### config.mk
export PLATFORM = asap7
export DESIGN_NAME = tmds_channel_decoder
export DESIGN_NICKNAME = d
export VERILOG_FILES = /design/src/rtl/tmds_pkg.sv /design/src/rtl/tmds_word_decode.sv /design/src/rtl/tmds_channel_decoder.sv
export SDC_FILE = /design/constraint.sdc
export NUM_CORES = 1
export LEC_CHECK = 0
export BUFFER_PORTS_ARGS = -buffer_cell BUFx2_ASAP7_75t_R
export CORE_ASPECT_RATIO = 1.2
export CORE_MARGIN = 1
export CORE_UTILIZATION = 30
export CORNER = TC
export CTS_BUF_LIST = BUFx2_ASAP7_75t_R
export DETAILED_ROUTE_END_ITERATION = 8
export PLACE_DENSITY = 0.54
export SYNTH_ARGS = -nofsm -noshare
export SYNTH_HDL_FRONTEND = slang
export SYNTH_SLANG_ARGS = --single-unit
### constraint.sdc
# times in ps, capacitances in fF
create_clock -name clk -period 280 [get_ports clk]
set_input_delay 14 -clock clk [delete_from_list [all_inputs] [get_ports clk]]
set_output_delay 14 -clock clk [all_outputs]
set_load 0.5 [all_outputs]
### src/rtl/tmds_pkg.sv
// tmds_pkg: shared TMDS control tokens, word type and alignment states.
// Used by the receive-side channel decoder and the transmit-side encoder.
package tmds_pkg;
  typedef logic [9:0] tmds_word_t;
  typedef enum logic [1:0] {SEARCH, SETTLE, LOCKED} align_state_t;
  localparam tmds_word_t CTRL_00 = 10'h354;
  localparam tmds_word_t CTRL_01 = 10'h0AB;
  localparam tmds_word_t CTRL_10 = 10'h154;
  localparam tmds_word_t CTRL_11 = 10'h2AB;
endpackage

### src/rtl/tmds_word_decode.sv
// tmds_word_decode: combinational decode of one 10-bit TMDS word.
//  din     in  10  TMDS word, din[0] first bit on the wire
//  is_ctrl out 1   word is one of the four control tokens
//  c1c0    out 2   control bits carried by the token (0 for data words)
//  dout    out 8   decoded pixel byte (0 for control tokens)
module tmds_word_decode
  import tmds_pkg::*;
(
  input  logic [9:0] din,
  output logic       is_ctrl,
  output logic [1:0] c1c0,
  output logic [7:0] dout
);
  logic [7:0] q;
  logic [7:0] data;
  always_comb begin
    q = din[9] ? ~din[7:0] : din[7:0];
    data = '0;
    data[0] = q[0];
    for (int i = 1; i < 8; i++) data[i] = din[8] ? q[i] ^ q[i-1] : ~(q[i] ^ q[i-1]);
    is_ctrl = (din == CTRL_00) || (din == CTRL_01) || (din == CTRL_10) || (din == CTRL_11);
    c1c0 = (din == CTRL_01) ? 2'b01 : (din == CTRL_10) ? 2'b10 : (din == CTRL_11) ? 2'b11 : 2'b00;
    dout = is_ctrl ? 8'h00 : data;
  end
endmodule

### src/rtl/tmds_channel_decoder.sv
// tmds_channel_decoder: per-channel TMDS word alignment (bitslip search) and decode.
//  clk      in  1   pixel clock
//  rst      in  1   asynchronous active-high reset
//  din      in  10  deserialized word, din[0] first bit on the wire
//  dout     out 8   decoded pixel data (valid when de=1)
//  c0, c1   out 1   control bits (hold last control value during data)
//  de       out 1   data enable
//  bitslip  out 1   one-cycle request to shift deserializer framing by one bit
//  locked   out 1   word alignment achieved
//  slip_cnt out 4   slips issued since last lock/reset, wraps 9->0
module tmds_channel_decoder
  import tmds_pkg::*;
#(
  parameter int CTRL_RUN    = 128,
  parameter int TIMEOUT     = 4096,
  parameter int SLIP_SETTLE = 8
) (
  input  logic       clk,
  input  logic       rst,
  input  logic [9:0] din,
  output logic [7:0] dout,
  output logic       c0,
  output logic       c1,
  output logic       de,
  output logic       bitslip,
  output logic       locked,
  output logic [3:0] slip_cnt
);
  localparam int RW = $clog2(CTRL_RUN + 1);
  localparam int TW = $clog2(TIMEOUT + 1);
  localparam int SW = $clog2(SLIP_SETTLE + 1);
  localparam logic [RW-1:0] RUN_MAX     = RW'(CTRL_RUN);
  localparam logic [TW-1:0] TMO_MAX     = TW'(TIMEOUT);
  localparam logic [TW-1:0] TMO_LAST    = TW'(TIMEOUT - 1);
  localparam logic [SW-1:0] SETTLE_LAST = SW'(SLIP_SETTLE - 1);

  align_state_t    state_q, state_d;
  tmds_word_t      din_q;
  logic [RW-1:0]   run_q, run_d;
  logic [TW-1:0]   tmo_q, tmo_d;
  logic [SW-1:0]   settle_q, settle_d;
  logic [3:0]      slip_cnt_q, slip_cnt_d;
  logic            bitslip_q, bitslip_d;
  logic [7:0]      dout_q, dout_d;
  logic            de_q, de_d;
  logic [1:0]      c_q, c_d;
  logic [1:0]      c_hold_q, c_hold_d;
  logic            is_ctrl;
  logic [1:0]      dec_c;
  logic [7:0]      dec_dout;
  logic [RW-1:0]   run_inc;
  logic [TW-1:0]   tmo_inc;
  logic            timeout;
  logic            pass;

  tmds_word_decode u_dec (
    .din     (din_q),
    .is_ctrl (is_ctrl),
    .c1c0    (dec_c),
    .dout    (dec_dout)
  );

  always_comb begin
    run_inc = (run_q == RUN_MAX) ? run_q : run_q + RW'(1);
    tmo_inc = (tmo_q == TMO_MAX) ? tmo_q : tmo_q + TW'(1);
    timeout = !is_ctrl && (tmo_q >= TMO_LAST);
    state_d = state_q;
    run_d = '0;
    tmo_d = '0;
    settle_d = '0;
    slip_cnt_d = slip_cnt_q;
    bitslip_d = 1'b0;
    unique case (state_q)
      SEARCH: begin
        run_d = is_ctrl ? run_inc : '0;
        tmo_d = is_ctrl ? '0 : tmo_inc;
        // a token on the timeout cycle clears tmo_cnt, so it always wins over the slip
        if (is_ctrl && run_inc == RUN_MAX) begin
          state_d = LOCKED;
          slip_cnt_d = '0;
          run_d = '0;
        end else if (timeout) begin
          state_d = SETTLE;
          bitslip_d = 1'b1;
          slip_cnt_d = (slip_cnt_q == 4'd9) ? 4'd0 : slip_cnt_q + 4'd1;
          tmo_d = '0;
        end
      end
      SETTLE: begin
        settle_d = settle_q + SW'(1);
        if (settle_q >= SETTLE_LAST) begin
          state_d = SEARCH;
          settle_d = '0;
        end
      end
      LOCKED: begin
        tmo_d = is_ctrl ? '0 : tmo_inc;
        // loss of lock goes back to SEARCH without slipping; framing may still be right
        if (timeout) begin
          state_d = SEARCH;
          tmo_d = '0;
        end
      end
      default: state_d = SEARCH;
    endcase
    // gate with the next state so outputs open/close on the same edge locked changes
    pass = (state_d == LOCKED);
    c_hold_d = is_ctrl ? dec_c : c_hold_q;
    dout_d = pass ? dec_dout : 8'h00;
    de_d = pass && !is_ctrl;
    c_d = pass ? c_hold_d : 2'b00;
  end

  always_ff @(posedge clk or posedge rst) begin
    if (rst) begin
      state_q <= SEARCH;
      din_q <= '0;
      run_q <= '0;
      tmo_q <= '0;
      settle_q <= '0;
      slip_cnt_q <= '0;
      bitslip_q <= 1'b0;
      dout_q <= '0;
      de_q <= 1'b0;
      c_q <= '0;
      c_hold_q <= '0;
    end else begin
      state_q <= state_d;
      din_q <= din;
      run_q <= run_d;
      tmo_q <= tmo_d;
      settle_q <= settle_d;
      slip_cnt_q <= slip_cnt_d;
      bitslip_q <= bitslip_d;
      dout_q <= dout_d;
      de_q <= de_d;
      c_q <= c_d;
      c_hold_q <= c_hold_d;
    end
  end

  assign dout = dout_q;
  assign de = de_q;
  assign c1 = c_q[1];
  assign c0 = c_q[0];
  assign bitslip = bitslip_q;
  assign locked = (state_q == LOCKED);
  assign slip_cnt = slip_cnt_q;
endmodule
-- After elaboration in Yosys (flattened, before gate mapping)
Index checks and enable logic that the tools add are counted.
- $lt $le $gt $ge: 2
- muxes and demuxes: 37
- add/sub/neg operators: 4
- eq/ne operators: 11
- bitwise operators: 15
- reduce and logical (&&, ||, !) cells: 10
- operators with widths (operator ; number):
    $mux 8 ; 7
    $mux 13 ; 4
    $pmux 13 s2 ; 1
    $eq 10x10->1 const B ; 2
    $mux 4 ; 5
    $mux 2 ; 9
    $eq 8x8->1 const B ; 2
    $add 13x1->13 const B ; 1
    $eq 13x13->1 const B ; 1
    $ge 13x12->1 const B ; 1
    $eq 10x8->1 const B ; 1
    $eq 10x9->1 const B ; 1
    $mux 1 ; 10
    $add 4x1->4 const B ; 2
    $add 8x1->8 const B ; 1
    $not 8->8 ; 1
    $not 1->1 ; 7
    $xor 1x1->1 ; 7
    $pmux 2 s3 ; 1
    $eq 2x2->1 const B ; 2
    $eq 4x4->1 const B ; 1
    $ge 4x3->1 const B ; 1
    $logic_and 1x1->1 ; 3
    $logic_or 1x1->1 ; 3
    other kinds (5) ; 5
- flip-flop bits (word level): 55
- output and inout port bits: 17
- word-level logic and storage cells: 90

-- Depth between registers and ports, before layout
Gate-level depths: netlist of the first run.
- depth in word-level cells: 11
- gate-level depth with buffers: 8
- mapped depth without buffers: 6

-- Modules after synthesis
Synthesis of the first run repeated with hierarchy kept, for this count alone.
- cell total of the unflattened synthesis: 247
- area, all modules: 37.777 um^2
- by module, submodules not included (module ; area an instance (um^2) ; times used ; cells each ; seq. area each (um^2)):
    tmds_channel_decoder ; 33.359 ; 1 ; 203 ; 20.091
    tmds_word_decode ; 4.418 ; 1 ; 44 ; 0.000

-- Least setup slack after synthesis of the first run
No wires, ideal clock.
- path kind: reg2reg
- start: register tmo_q[0]
- end: register c_q[1]
- arrival: 317.3 ps
- setup time: 7.6 ps
- stages on the path, launching flop included: 9
- period minus slack after synthesis: 325.0 ps
- path slack: -45.0 ps
- buffers on the path: 2
- cells stage by stage: DFFASRHQNx1 -> OR5x1 -> BUFx6f -> OR3x2 -> OR2x6 -> OR3x1 -> AO32x1 -> BUFx6f -> AND2x4
- cells in the longest elaborated chain, start to end: 7
- elaborated cells on any way between the ends: 8
- classes of those cells: order compare: 1; eq/ne: 1; mux: 5; reduce/logical: 1
- ends and longest elaborated chain (item ; RTL line ; RTL):
    from (decl) ; tmds_channel_decoder.sv:40 ; logic [TW-1:0] tmo_q, tmo_d;
    from (signal assigned) ; tmds_channel_decoder.sv:131 ; tmo_q <= tmo_d;
    $ge 13x12->1 * ; tmds_channel_decoder.sv:66 ; timeout = !is_ctrl && (tmo_q >= TMO_LAST);
    $logic_and 1x1->1 * ; tmds_channel_decoder.sv:66 ;
    $mux 2 ; tmds_channel_decoder.sv:82 ; end else if (timeout) begin
    $mux 2 ; tmds_channel_decoder.sv:78 ; if (is_ctrl && run_inc == RUN_MAX) begin
    $pmux 2 s3 * ; tmds_channel_decoder.sv:73 ; unique case (state_q)
    net state_d[1] ; tmds_channel_decoder.sv:37 ; align_state_t state_q, state_d;
    $eq 2x2->1 * ; tmds_channel_decoder.sv:107 ; pass = (state_d == LOCKED);
    $mux 2 * ; tmds_channel_decoder.sv:111 ; c_d = pass ? c_hold_d : 2'b00;
    net c_d[1] ; tmds_channel_decoder.sv:46 ; logic [1:0] c_q, c_d;
    to (signal assigned) ; tmds_channel_decoder.sv:125 ; c_q <= '0;
    to (signal assigned) ; tmds_channel_decoder.sv:137 ; c_q <= c_d;
    to (decl) ; tmds_channel_decoder.sv:46 ;
The timed path passes the listed nets; every way through them passes the cells marked *.
A chain may end at the register's enable or synchronous reset.

-- Worst setup path in the final report of the first run
- start: register din_q[6]
- end: register slip_cnt_q[1], in the netlist slip_cnt[1]
- cells in the longest elaborated chain, start to end: 8
- elaborated cells on any way between the ends: 13
- classes of those cells: eq/ne: 4; mux: 1; reduce/logical: 8
- ends and longest elaborated chain (item ; RTL line ; RTL):
    from (decl) ; tmds_channel_decoder.sv:38 ; tmds_word_t din_q;
    from (signal assigned) ; tmds_channel_decoder.sv:129 ; din_q <= din;
    $eq 10x10->1 or $eq 10x8->1 (tied branches) ; tmds_word_decode.sv:21 ; is_ctrl = (din == CTRL_00) || (din == CTRL_01) || (din == CTRL_10) || (din == CTRL_11);
    $logic_or 1x1->1 (2 in series) ; tmds_word_decode.sv:21 ;
    $logic_or 1x1->1 * ; tmds_word_decode.sv:21 ;
    $logic_not 1->1 ; tmds_channel_decoder.sv:66 ;
    $logic_and 1x1->1 ; tmds_channel_decoder.sv:66 ;
    $reduce_bool 2->1 (no source line) ; n/a ;
    $reduce_and 2->1 (no source line) ; n/a ;
    to (signal assigned) ; tmds_channel_decoder.sv:133 ; slip_cnt_q <= slip_cnt_d;
    to (decl) ; tmds_channel_decoder.sv:42 ; logic [3:0] slip_cnt_q, slip_cnt_d;
Mark *: on every way between the ends. The rest lies on a longest branch, timed or not.

==> Flow_metrics.wiki, run 1 <==
{| class="wikitable"
! Metric !! Value
|-
| Depth of the worst register-to-register path || 6
|-
| Pin count of the biggest net entering global routing || 54
|-
| Final Skew || 7.916 ps
|-
| Post-Syn Area || 36.90 um^2
|-
| Pwr per Cell Area || 8085 nW/um^2
|-
| DRT Pass-1 Iters || 2
|-
| Clock Tree Root || BUFx2_ASAP7_75t_R
|-
| Half-perimeter wire length after detailed placement || 468.2 um
|-
| Die height || 14.15 um
|-
| Cell leakage power || 0.04040 uW
|-
| Predominant post-synthesis flop cell || DFFASRHQNx1_ASAP7_75t_R
|-
| Gpl congestion || 0.5078
|-
| FF-to-FF End || slip_cnt[1]
|-
| Area growth from synthesis to layout || 40.73%
|-
| H-tree lvl count || 2
|-
| Routed vias || 2631
|-
| Total CTS buffers || 5
|-
| Failing checks || setup timing
|-
| Final cycle utilization of the critical path || 104.4%
|-
| Relative slew slack || 49.29%
|-
| Total global routing track utilization || 5.051%
|-
| Levels on crit path || 6
|-
| Worst min path class || input port to async pin
|-
| Global-route wire length before repair || 1129 um
|-
| DRT antenna net count || 0
|-
| Mean post-synth cell area || 0.1597 um^2
|-
| Largest driver fanout on the critical path || 4
|-
| RSZ-0062 raised after global routing || true
|-
| Io pins || 29
|-
| Final hold viol count || 0
|-
| Number of cells produced by synthesis || 231
|-
| Synth top area cells || DFFASRHQNx1_ASAP7_75t_R, AND3x1_ASAP7_75t_R, XNOR2x2_ASAP7_75t_R, NAND2x1_ASAP7_75t_R, INVx1_ASAP7_75t_R
|-
| Sequential area share after synthesis || 54.44%
|-
| Count leader, synth || DFFASRHQNx1_ASAP7_75t_R
|-
| DRC errors left || 0
|-
| Area of the multi-input gates || 15.21 um^2
|-
| Category of cells accounting for the largest share of critical-path delay || simple AND/OR/NAND/NOR gates
|-
| Worst path arrival time || 337 ps
|-
| Die Footprint || 171.5 um^2
|-
| Area share of the largest cell type after synthesis || 54.44%
|-
| Clock-pin slew on the worst setup and hold paths || 54 ps
|-
| Total core area || 120.0 um^2
|-
| Placed instance area || 46.76 um^2
|-
| Max Freq || 3421 MHz
|-
| Largest buffer count on any clock path || 2
|-
| Yosys warns || 1
|-
| Average routed wire per standard cell || 1.341 um
|-
| Antenna Cells || 0
|-
| Overflow after GRT || 0
|-
| TritonCTS Sinks || 53
|-
| Die width || 12.12 um
|-
| Number of placement rows || 44
|-
| Total chip power || 419.9 uW
|-
| Setup slack of the most critical reg-to-reg path || -12 ps
|-
| Count of routing violations after the opening detailed-route iteration || 44
|-
| Layout cell share with drive strength beyond 1 || 41.98%
|-
| Peak supply drop || 4261 uV
|-
| CTS tree || done
|-
| Effective utilization at floorplan || 30.76%
|-
| Startpoint of the most critical setup path || din_q[6]
|-
| Run status || finished with violations
|-
| Share of flip-flops with an asynchronous set or reset || 100.0%
|-
| Final Instance Area || 51.93 um^2
|-
| Min Tclk post-route || 292.3 ps
|-
| Biggest area consumer among synthesized cells || DFFASRHQNx1_ASAP7_75t_R
|-
| Total area of sequential cells || 20.09 um^2
|-
| Synthesis-stage register bit count || 53
|-
| Number of global-route vias before repair || 2558
|-
| Final-stage net count || 416
|-
| Setup Crit Path Kind || flip-flop to flip-flop
|-
| Worst path buffer plus inverter count || 1
|-
| Critical path destination || slip_cnt[1]
|-
| Reg2Reg Launch Point || din_q[6]
|-
| Final setup viols || 11
|-
| Fin. max-slew vios || 0
|-
| Distinct cell type count after synthesis || 31
|-
| Slew @ Worst Pin || 162.3 ps
|-
| Cell Chain, Critical Path || BUFx3, OR4x1, OR3x1, AO221x1, NAND2x1, AO21x1
|-
| Startpoint class of the critical path || flip-flop
|-
| Delay of the slowest cell on the worst path || 70 ps
|-
| Count of filler cells inserted in the layout || 655
|-
| Leading cell types by count after synthesis || DFFASRHQNx1_ASAP7_75t_R, AND3x1_ASAP7_75t_R, INVx1_ASAP7_75t_R, NAND2x1_ASAP7_75t_R
|-
| Setup ws final || -12.31 ps
|-
| Routed wire length || 661 um
|-
| Via/cell ratio || 5.337
|-
| Slowest cell on the critical path || DFFASRHQNx1_ASAP7_75t_R
|-
| Number of max-capacitance violations reported || 0
|-
| Element type at the critical path end || flip-flop
|-
| Source-to-sink clock delay at the later pin of the worst-skew pair || 63 ps
|-
| Port buffer count || 28
|-
| Required time of the critical path || 325 ps
|}
per-layer routing:
| metal | up-vias | wire (um) | GRT usage, % |
|---|---|---|---|
| M1 | 1064 | - | - |
| M2 | 1467 | 249 | 9.767 |
| M3 | 75 | 354 | 11.20 |
| M4 | 25 | 26 | 1.178 |
| M5 | 0 | 30 | 2.348 |
| M6 | 0 | 0 | 0 |
| M7 | - | 0 | 0 |
cells in the final DEF, fill, tap and decap left out, drive strengths merged:
cell type	instances
OA211	3
OR3	13
AND5	2
XNOR2	12
OR2	7
DFFASRHQN	53
INV	31
AND3	34
BUF	125
NAND2	18
AO21	7
TIEHI	53
AND2	9
XOR2	4
NOR3	3
AO22	1
OR4	3
AO32	2
OR5	3
AO221	2
OA21	1
OAI21	7
CKINVDC	1
NOR2	6
AND4	4
NAND3	1
how the worst min path moves through the flow:
stage / from / end / slack [ps] / cells past startpoint
final: rst / tmo_q[5] / 9 / 4
after global routing: din[9] / din_q[9] / 4 / 5
after global placement: din[3] / din_q[3] / 19 / 1
after floorplan: din[0] / din_q[0] / 4 / 0
after detailed placement: din[3] / din_q[3] / 19 / 1
after CTS: din[9] / din_q[9] / 6 / 5
cell families after synthesis:
kind of cell / count (synthesis) / share of synthesized area [%]
other: 1 / 0.1185
DFF: 53 / 54.44
and+or+nand+nor: 103 / 26.55
buffers and inverters: 35 / 5.057
AOI/OAI and AO/OA: 23 / 6.875
xor gates and xnor gates: 16 / 6.954
state kept, by name (all words and copies together), names as in the netlist:
signal,flops
tmo_q,12
din_q,10
dout,8
run_q,8
slip_cnt,4
settle_q,3
c_hold_q,2
c_q,2
state_q,2
bitslip,1
de,1
layout make-up:
type,instances,share of cell area (%)
Clock buffer,5,0.7019
Tie cell,53,4.464
Clock inverter,3,0.9826
Tap cell,88,4.941
Timing Repair Buffer,120,18.44
Multi-Input combinational cell,142,29.28
Inverter,29,2.499
Sequential cell,53,38.69
worst register-to-register path, stage delays in order (launching register included):
cell	delay (ps)
DFFASRHQNx1_ASAP7_75t_R	70
BUFx3_ASAP7_75t_R	25
OR4x1_ASAP7_75t_R	45
OR3x1_ASAP7_75t_R	43
AO221x1_ASAP7_75t_R	44
NAND2x1_ASAP7_75t_R	26
AO21x1_ASAP7_75t_R	23
stage by stage:
stage	worst slack (ps)	TNS (ps)	cells	util (%)	hold slack [ps]
finish	-12.31	-55.93	493	43.29	9.484
detailed placement	-13.18	-74.07	433	38.98	19.48
global placement	-11.94	-52.70	433	38.98	19.41
floorplan	-44.85	-576.2	283	-	3.624
CTS	-17.87	-77.00	487	42.77	6.246
global route	-23.28	-178.5	493	43.29	4.107
repair_timing:
action                                 CTS  global route
hold buffers                            41             0
setup buffers                            5             6
pin swaps                                9            10
resized for setup                        3             3
setup endpoints to repair               22            16
endpoints found under the hold margin   59             0
where the power goes:
group | total (uW) | switching, uW | internal [uW]
Clock | 105 | 79.0 | 25.6
Combinational | 131 | 52.6 | 78.1
Sequential | 185 | 11.2 | 173
(Power assumes the default switching activity.)
==> run 2: changes to the inputs <==
--- a/config.mk
+++ b/config.mk
@@ -6,12 +6,14 @@
 export NUM_CORES = 1
 export LEC_CHECK = 0
 export BUFFER_PORTS_ARGS = -buffer_cell BUFx2_ASAP7_75t_R
+export CAP_MARGIN = 10
 export CORE_ASPECT_RATIO = 1.2
 export CORE_MARGIN = 1
 export CORE_UTILIZATION = 30
 export CORNER = TC
-export CTS_BUF_LIST = BUFx2_ASAP7_75t_R
+export CTS_BUF_LIST = BUFx2_ASAP7_75t_R BUFx4_ASAP7_75t_R BUFx8_ASAP7_75t_R
 export DETAILED_ROUTE_END_ITERATION = 8
+export GPL_TIMING_DRIVEN = 1
 export PLACE_DENSITY = 0.54
 export SYNTH_ARGS = -nofsm -noshare
 export SYNTH_HDL_FRONTEND = slang
==> run 2 against run 1 <==
  * The run still ends with setup timing unresolved
  * Critical endpoint unchanged
  * Hold slack improved by 4.1 ps
  * Critical path type unchanged
  * Via count fell by 0.23%
  * Non-clock buffer count fell by 1
  * Register-to-register slack barely moved
  * First-iteration DRC count fell by 11%
  * Worst setup slack improved by 1.2 ps
  * Core utilization barely moved
  * Highest routed layer unchanged
  * Power rose by 2.6%
==> Flow_metrics.wiki, run 2 (synthesis gave the netlist of run 1 again) <==
{| class="wikitable"
! Metric !! Value
|-
| Run status || finished with violations
|-
| Failing checks || setup timing
|-
| Biggest register || tmo_q
|-
| Routed wire length || 662 um (+0.15%)
|-
| Total chip power || 430.8 uW (+2.6%)
|-
| Setup Crit Path Kind || flip-flop to flip-flop
|-
| Registers with the most flip-flops || tmo_q: 12 flops, din_q: 10 flops
|-
| Element type at the critical path end || flip-flop
|-
| Clock-pin slew on the worst setup and hold paths || 32 ps (-22 ps)
|-
| Final cycle utilization of the critical path || 104.0% (-0.44 points)
|-
| Count of routing violations after the opening detailed-route iteration || 39 (-11%)
|-
| Startpoint class of the critical path || flip-flop
|-
| Pin count of the biggest net entering global routing || 54 (unchanged)
|-
| Max reg flops || 12 (unchanged)
|-
| Most common cell after layout, fill and taps aside || BUFx2_ASAP7_75t_R
|-
| Number of placement rows || 44 (unchanged)
|-
| Largest buffer count on any clock path || 2 (unchanged)
|-
| Final-stage net count || 415 (-0.24%)
|-
| Pwr per Cell Area || 8304 nW/um^2 (+2.7%)
|-
| Clock Tree Root || BUFx4_ASAP7_75t_R
|-
| Cell Chain, Critical Path || BUFx3, OR4x1, OR3x1, AO221x1, NAND2x1, AO21x1
|-
| Number of max-capacitance violations reported || 0 (unchanged)
|-
| Setup TNS Final || -54.21 ps (+1.720 ps)
|-
| Final setup viols || 11 (unchanged)
|-
| Delay of the slowest cell on the worst path || 70 ps (about the same)
|-
| Half-perimeter wire length after detailed placement || 468.2 um (unchanged)
|-
| TritonCTS Sinks || 53 (unchanged)
|-
| Io pins || 29 (unchanged)
|-
| Slew @ Worst Pin || 163.6 ps (+1.315 ps)
|-
| Cell leakage power || 0.04014 uW (-0.65%)
|-
| Via/cell ratio || 5.335 (about the same)
|-
| Average routed wire per standard cell || 1.346 um (+0.35%)
|-
| Global-route wire length before repair || 1130 um (about the same)
|-
| Source-to-sink clock delay at the later pin of the worst-skew pair || 61 ps (-2 ps)
|-
| Max Freq || 3435 MHz (+0.42%)
|-
| Startpoint of the most critical setup path || din_q[6]
|-
| Worst path buffer plus inverter count || 1 (unchanged)
|-
| Slowest cell on the critical path || DFFASRHQNx1_ASAP7_75t_R
|-
| Antenna Cells || 0 (unchanged)
|-
| Overflow after GRT || 0 (unchanged)
|-
| Final hold viol count || 0 (unchanged)
|-
| Total area of sequential cells || 20.09 um^2 (unchanged)
|-
| DRC errors left || 0 (unchanged)
|-
| Gpl congestion || 0.5078 (unchanged)
|-
| Leading cell types in the layout, fill and taps excluded || BUFx2_ASAP7_75t_R, DFFASRHQNx1_ASAP7_75t_R, TIEHIx1_ASAP7_75t_R, BUFx3_ASAP7_75t_R, AND3x1_ASAP7_75t_R
|-
| Die Footprint || 171.5 um^2 (unchanged)
|-
| Layout cell share with drive strength beyond 1 || 41.09% (-0.89 points)
|-
| Reg2Reg Launch Point || din_q[6]
|-
| Relative slew slack || 48.88% (-0.41 points)
|-
| Count of filler cells inserted in the layout || 647 (-1.2%)
|-
| Worst min path class || input port to async pin
|-
| Effective utilization at floorplan || 30.76% (unchanged)
|-
| Total core area || 120.0 um^2 (unchanged)
|-
| Routed vias || 2625 (-0.23%)
|-
| Required time of the critical path || 323 ps (-2 ps)
|-
| Number of global-route vias before repair || 2562 (+0.16%)
|-
| Min Tclk post-route || 291.1 ps (-1.228 ps)
|-
| DRT antenna net count || 0 (unchanged)
|-
| H-tree lvl count || 2 (unchanged)
|-
| Depth of the worst register-to-register path || 6 (unchanged)
|-
| Port buffer count || 28 (unchanged)
|-
| Total CTS buffers || 5 (unchanged)
|-
| RSZ-0062 raised after global routing || true
|-
| Largest driver fanout on the critical path || 4 (unchanged)
|-
| Levels on crit path || 6 (unchanged)
|-
| Setup ws final || -11.08 ps (+1.228 ps)
|-
| Final Skew || 4.962 ps (-2.954 ps)
|-
| Worst path arrival time || 334 ps (-3 ps)
|-
| Die width || 12.12 um (unchanged)
|-
| Fin. max-slew vios || 0 (unchanged)
|-
| Peak supply drop || 4903 uV (+15%)
|-
| Area of the multi-input gates || 15.13 um^2 (-0.48%)
|-
| CTS tree || done
|-
| Die height || 14.15 um (unchanged)
|-
| Area growth from synthesis to layout || 40.58%
|-
| DRT Pass-1 Iters || 4 (+2)
|-
| Category of cells accounting for the largest share of critical-path delay || simple AND/OR/NAND/NOR gates
|-
| Total global routing track utilization || 5.035% (-0.016 points)
|}
## run 2: cell count changes in the layout (fill, tap and decap cells not counted), sizes merged
| cell | delta |
|---|---|
| BUF | -1 |
## run 2: worst paths after layout
| kind | end | slack, ps |
|---|---|---|
| worst max-delay path | slip_cnt[1] | -11 |
| worst min-delay path | tmo_q[5] | 14 |
| worst max register to register | slip_cnt[1] | -11 |
| worst min register to register | slip_cnt[3] | 55 |
| max in group asynchronous | slip_cnt[1] | 225 |
| min in group clk | din_q[9] | 16 |
## run 2: repair_timing
action	in CTS	in global routing
hold buffers	41	0
hold endpoints to repair	17	0
pin swaps	10	6
cloned	0	0
gates resized for setup	2	0
setup endpoints to repair	22	12
setup buffers	6	4
## run 2: through the flow
stage	instances	hold slack, ps	setup slack (ps)	util, %	instance area, um^2
after floorplan	283	3.624	-44.85	-	39.22
after global placement	433	19.41	-11.94	38.98	46.76
after detailed placement	433	19.48	-13.18	38.98	46.76
after CTS	488	14.67	-13.56	42.95	51.53
after global routing	492	13.89	-20.63	43.24	51.88
final	492	13.58	-11.08	43.24	51.88
## run 2: area by class of cell
cell class	count	share of cell area, %
flip-flops and latches	53	38.73
clock inverters	3	0.9837
well taps	88	4.947
repair buffers	119	18.24
multi-input cells	142	29.17
inverters	29	2.473
clock buffers	5	0.9837
tie cells	53	4.469
## run 2: power breakdown
group	total, uW	internal (uW)	switching (uW)	leakage (uW)
combinational	127	75.2	51.7	0.0309
clock	118	39.5	78.8	0.000969
sequential	186	174	11.4	0.00822
## run 2: worst reg2reg max path, stage by stage, from the launching register on
cell and delay (ps):
DFFASRHQNx1_ASAP7_75t_R 70, BUFx3_ASAP7_75t_R 25, OR4x1_ASAP7_75t_R 44, OR3x1_ASAP7_75t_R 40
AO221x1_ASAP7_75t_R 44, NAND2x1_ASAP7_75t_R 28, AO21x1_ASAP7_75t_R 23
## run 2: layer usage
layer	up-vias	track usage [%]	wire length [um]
M4	22	1.247	32
M7	-	0	0
M1	1062	-	-
M3	90	11.18	353
M6	0	0	0
M2	1451	9.831	246
M5	0	2.130	29
==> run 3: changes to the inputs <==
--- a/config.mk
+++ b/config.mk
@@ -15,6 +15,7 @@
 export DETAILED_ROUTE_END_ITERATION = 8
 export GPL_TIMING_DRIVEN = 1
 export PLACE_DENSITY = 0.54
+export SETUP_SLACK_MARGIN = 50.0
 export SYNTH_ARGS = -nofsm -noshare
 export SYNTH_HDL_FRONTEND = slang
 export SYNTH_SLANG_ARGS = --single-unit
==> run 3 against run 2 <==
  * The run still ends with setup timing unresolved
  * Routed wire length grew 8.5%
  * Fmax grew 2.1%
  * Count of clock-buffer cells in the layout stayed put
  * Sequential share of layout area down 1.4 points
  * Non-clock buffer count grew 14
  * Sequential power about the same
  * Power up 1.0%
  * Largest cell class unchanged
==> Flow_metrics.wiki, run 3 (synthesis gave the netlist of run 1 again) <==
{| class="wikitable"
! Metric !! Value
|-
| Slowest cell on the critical path || DFFASRHQNx1_ASAP7_75t_R
|-
| DRT antenna net count || 0 (unchanged)
|-
| Number of global-route vias before repair || 2557 (-0.20%)
|-
| Min Tclk post-route || 285.1 ps (-5.992 ps)
|-
| Port buffer count || 28 (unchanged)
|-
| Count of filler cells inserted in the layout || 637 (-1.5%)
|-
| Pwr per Cell Area || 8086 nW/um^2 (-2.6%)
|-
| Area growth from synthesis to layout || 45.83%
|-
| Io pins || 29 (unchanged)
|-
| Die width || 12.12 um (unchanged)
|-
| Slew @ Worst Pin || 140.0 ps (-23.55 ps)
|-
| Setup Crit Path Kind || flip-flop to flip-flop
|-
| Final setup viols || 6 (-5)
|-
| Total global routing track utilization || 5.218% (+0.18 points)
|-
| Die Footprint || 171.5 um^2 (unchanged)
|-
| Worst min path class || input port to async pin
|-
| Max reg flops || 12 (unchanged)
|-
| Final-stage net count || 430 (+3.6%)
|-
| RSZ-0062 raised after global routing || true
|-
| Failing checks || setup timing
|-
| Die height || 14.15 um (unchanged)
|-
| Largest buffer count on any clock path || 2 (unchanged)
|-
| Element type at the critical path end || flip-flop
|-
| Cell count after placement || 433 (unchanged)
|-
| CTS tree || done
|-
| Fin. max-slew vios || 0 (unchanged)
|-
| Startpoint class of the critical path || flip-flop
|-
| Total CTS buffers || 5 (unchanged)
|-
| Cell Chain, Critical Path || OR5x1, OR3x2, OR2x6, OR3x1, AO32x1, AND2x4
|-
| Setup ws final || -5.090 ps (+5.992 ps)
|-
| Total core area || 120.0 um^2 (unchanged)
|-
| Worst path arrival time || 344 ps (+10 ps)
|-
| Clock-pin slew on the worst setup and hold paths || 33 ps (about the same)
|-
| TritonCTS Sinks || 53 (unchanged)
|-
| Average routed wire per standard cell || 1.416 um (+5.3%)
|-
| Global-route wire length before repair || 1146 um (+1.4%)
|-
| Relative slew slack || 56.24% (+7.4 points)
|-
| Worst hold slack || 12.92 ps (-0.6621 ps)
|-
| Max Freq || 3508 MHz (+2.1%)
|-
| Routed wire length || 718 um (+8.5%)
|-
| Number of placement rows || 44 (unchanged)
|-
| Half-perimeter wire length after detailed placement || 508.6 um (+8.6%)
|-
| Leading cell types in the layout, fill and taps excluded || BUFx2_ASAP7_75t_R, BUFx3_ASAP7_75t_R, DFFASRHQNx1_ASAP7_75t_R, TIEHIx1_ASAP7_75t_R, AND3x1_ASAP7_75t_R
|-
| Count of routing violations after the opening detailed-route iteration || 42 (+7.7%)
|-
| DRT Pass-1 Iters || 2 (-2)
|-
| Effective utilization at floorplan || 30.76% (unchanged)
|-
| Source-to-sink clock delay at the later pin of the worst-skew pair || 61 ps (about the same)
|-
| DRC errors left || 0 (unchanged)
|-
| Overflow after GRT || 0 (unchanged)
|-
| Antenna Cells || 0 (unchanged)
|-
| Gpl congestion || 0.5123 (+0.89%)
|-
| Worst slack at placement || -6.165 ps (+7.017 ps)
|-
| Final hold viol count || 0 (unchanged)
|-
| Via/cell ratio || 5.393 (+1.1%)
|-
| Delay of the slowest cell on the worst path || 67 ps (-3 ps)
|-
| Pin count of the biggest net entering global routing || 32 (-41%)
|-
| Cell leakage power || 0.04480 uW (+12%)
|-
| Final cell utilization of the core || 44.86% (+1.6 points)
|-
| Layout cell share with drive strength beyond 1 || 44.15% (+3.1 points)
|-
| H-tree lvl count || 2 (unchanged)
|-
| Final Skew || 4.886 ps (-0.07653 ps)
|-
| Most common cell after layout, fill and taps aside || BUFx2_ASAP7_75t_R
|-
| Final cycle utilization of the critical path || 101.8% (-2.1 points)
|-
| Number of max-capacitance violations reported || 0 (unchanged)
|-
| Biggest register || tmo_q
|-
| Clock Tree Root || BUFx4_ASAP7_75t_R
|-
| Final standard cell count with taps included and fillers excluded || 507 (+3.0%)
|-
| Peak supply drop || 4490 uV (-8.4%)
|-
| Registers with the most flip-flops || tmo_q: 12 flops, din_q: 10 flops
|-
| Routed vias || 2734 (+4.2%)
|-
| Largest driver fanout on the critical path || 3 (-1)
|-
| Setup TNS Final || -16.52 ps (+37.68 ps)
|-
| Required time of the critical path || 339 ps (+16 ps)
|-
| Run status || finished with violations
|}
## run 3: cell types whose count changed in the layout (fill, tap and decap cells not counted), sizes merged
cell     previous run  this run
CKINVDC             1         0
AND2                9        10
INV                31        32
BUF               124       138
## run 3: metal layers
metal	routed length, um	up-vias	part of all wire, %	GRT usage (%)
M5	21	0	2.9	1.743
M7	0	-	0	0
M3	393	79	55	11.54
M2	267	1545	37	10.43
M4	35	17	4.9	1.524
M1	-	1093	-	-
M6	0	0	0	0
## run 3: through the flow
step	power, uW	instance area, um^2
3_5_place_dp	303.9	46.93
2_1_floorplan	270.3	39.40
3_3_place_gp	303.2	46.93
5_1_grt	450.5	53.81
4_1_cts	431.8	52.15
6_report	435.2	53.81
## run 3: layout make-up
class	instances	area (um^2)	share of cell area, %
Inverter	29	1.298	2.411
Sequential cell	53	20.09	37.33
Timing Repair Buffer	133	11.14	20.70
Tie cell	53	2.318	4.308
Multi-Input combinational cell	143	15.57	28.94
Tap cell	88	2.566	4.768
Clock buffer	5	0.5103	0.9483
Clock inverter	3	0.3208	0.5960
## run 3: timing repair
| item | in CTS | in global routing |
|---|---|---|
| resized for setup | 12 | 7 |
| hold endpoints to repair | 40 | 0 |
| endpoints found under the setup margin | 41 | 41 |
| hold buffers | 42 | 0 |
| cloned | 2 | 0 |
| setup buffers | 7 | 15 |
| pin swaps | 15 | 12 |
## run 3: path summary, 6_finish.rpt
path                       slack, ps        start          end  cells after the start
setup / recovery                  -5     tmo_q[0]       c_q[0]                      6
hold reg to reg                   55  c_hold_q[0]  c_hold_q[0]                      1
max in group asynchronous        176          rst   state_q[0]                      5
hold / removal                    13          rst     tmo_q[7]                      4
setup reg to reg                  -5     tmo_q[0]       c_q[0]                      6
min in group clk                  17       din[7]     din_q[7]                      5
## run 3: report_power, final
part / switching, uW / internal [uW]
registers: 11.4 / 174
clock network: 80.8 / 40.0
logic: 52.1 / 76.9
## run 3: worst max-delay path: cells and delay by family (launching register included)
kind	cells	cell delay [ps]
flops	1	67
compound gates	1	40
simple gates	5	175
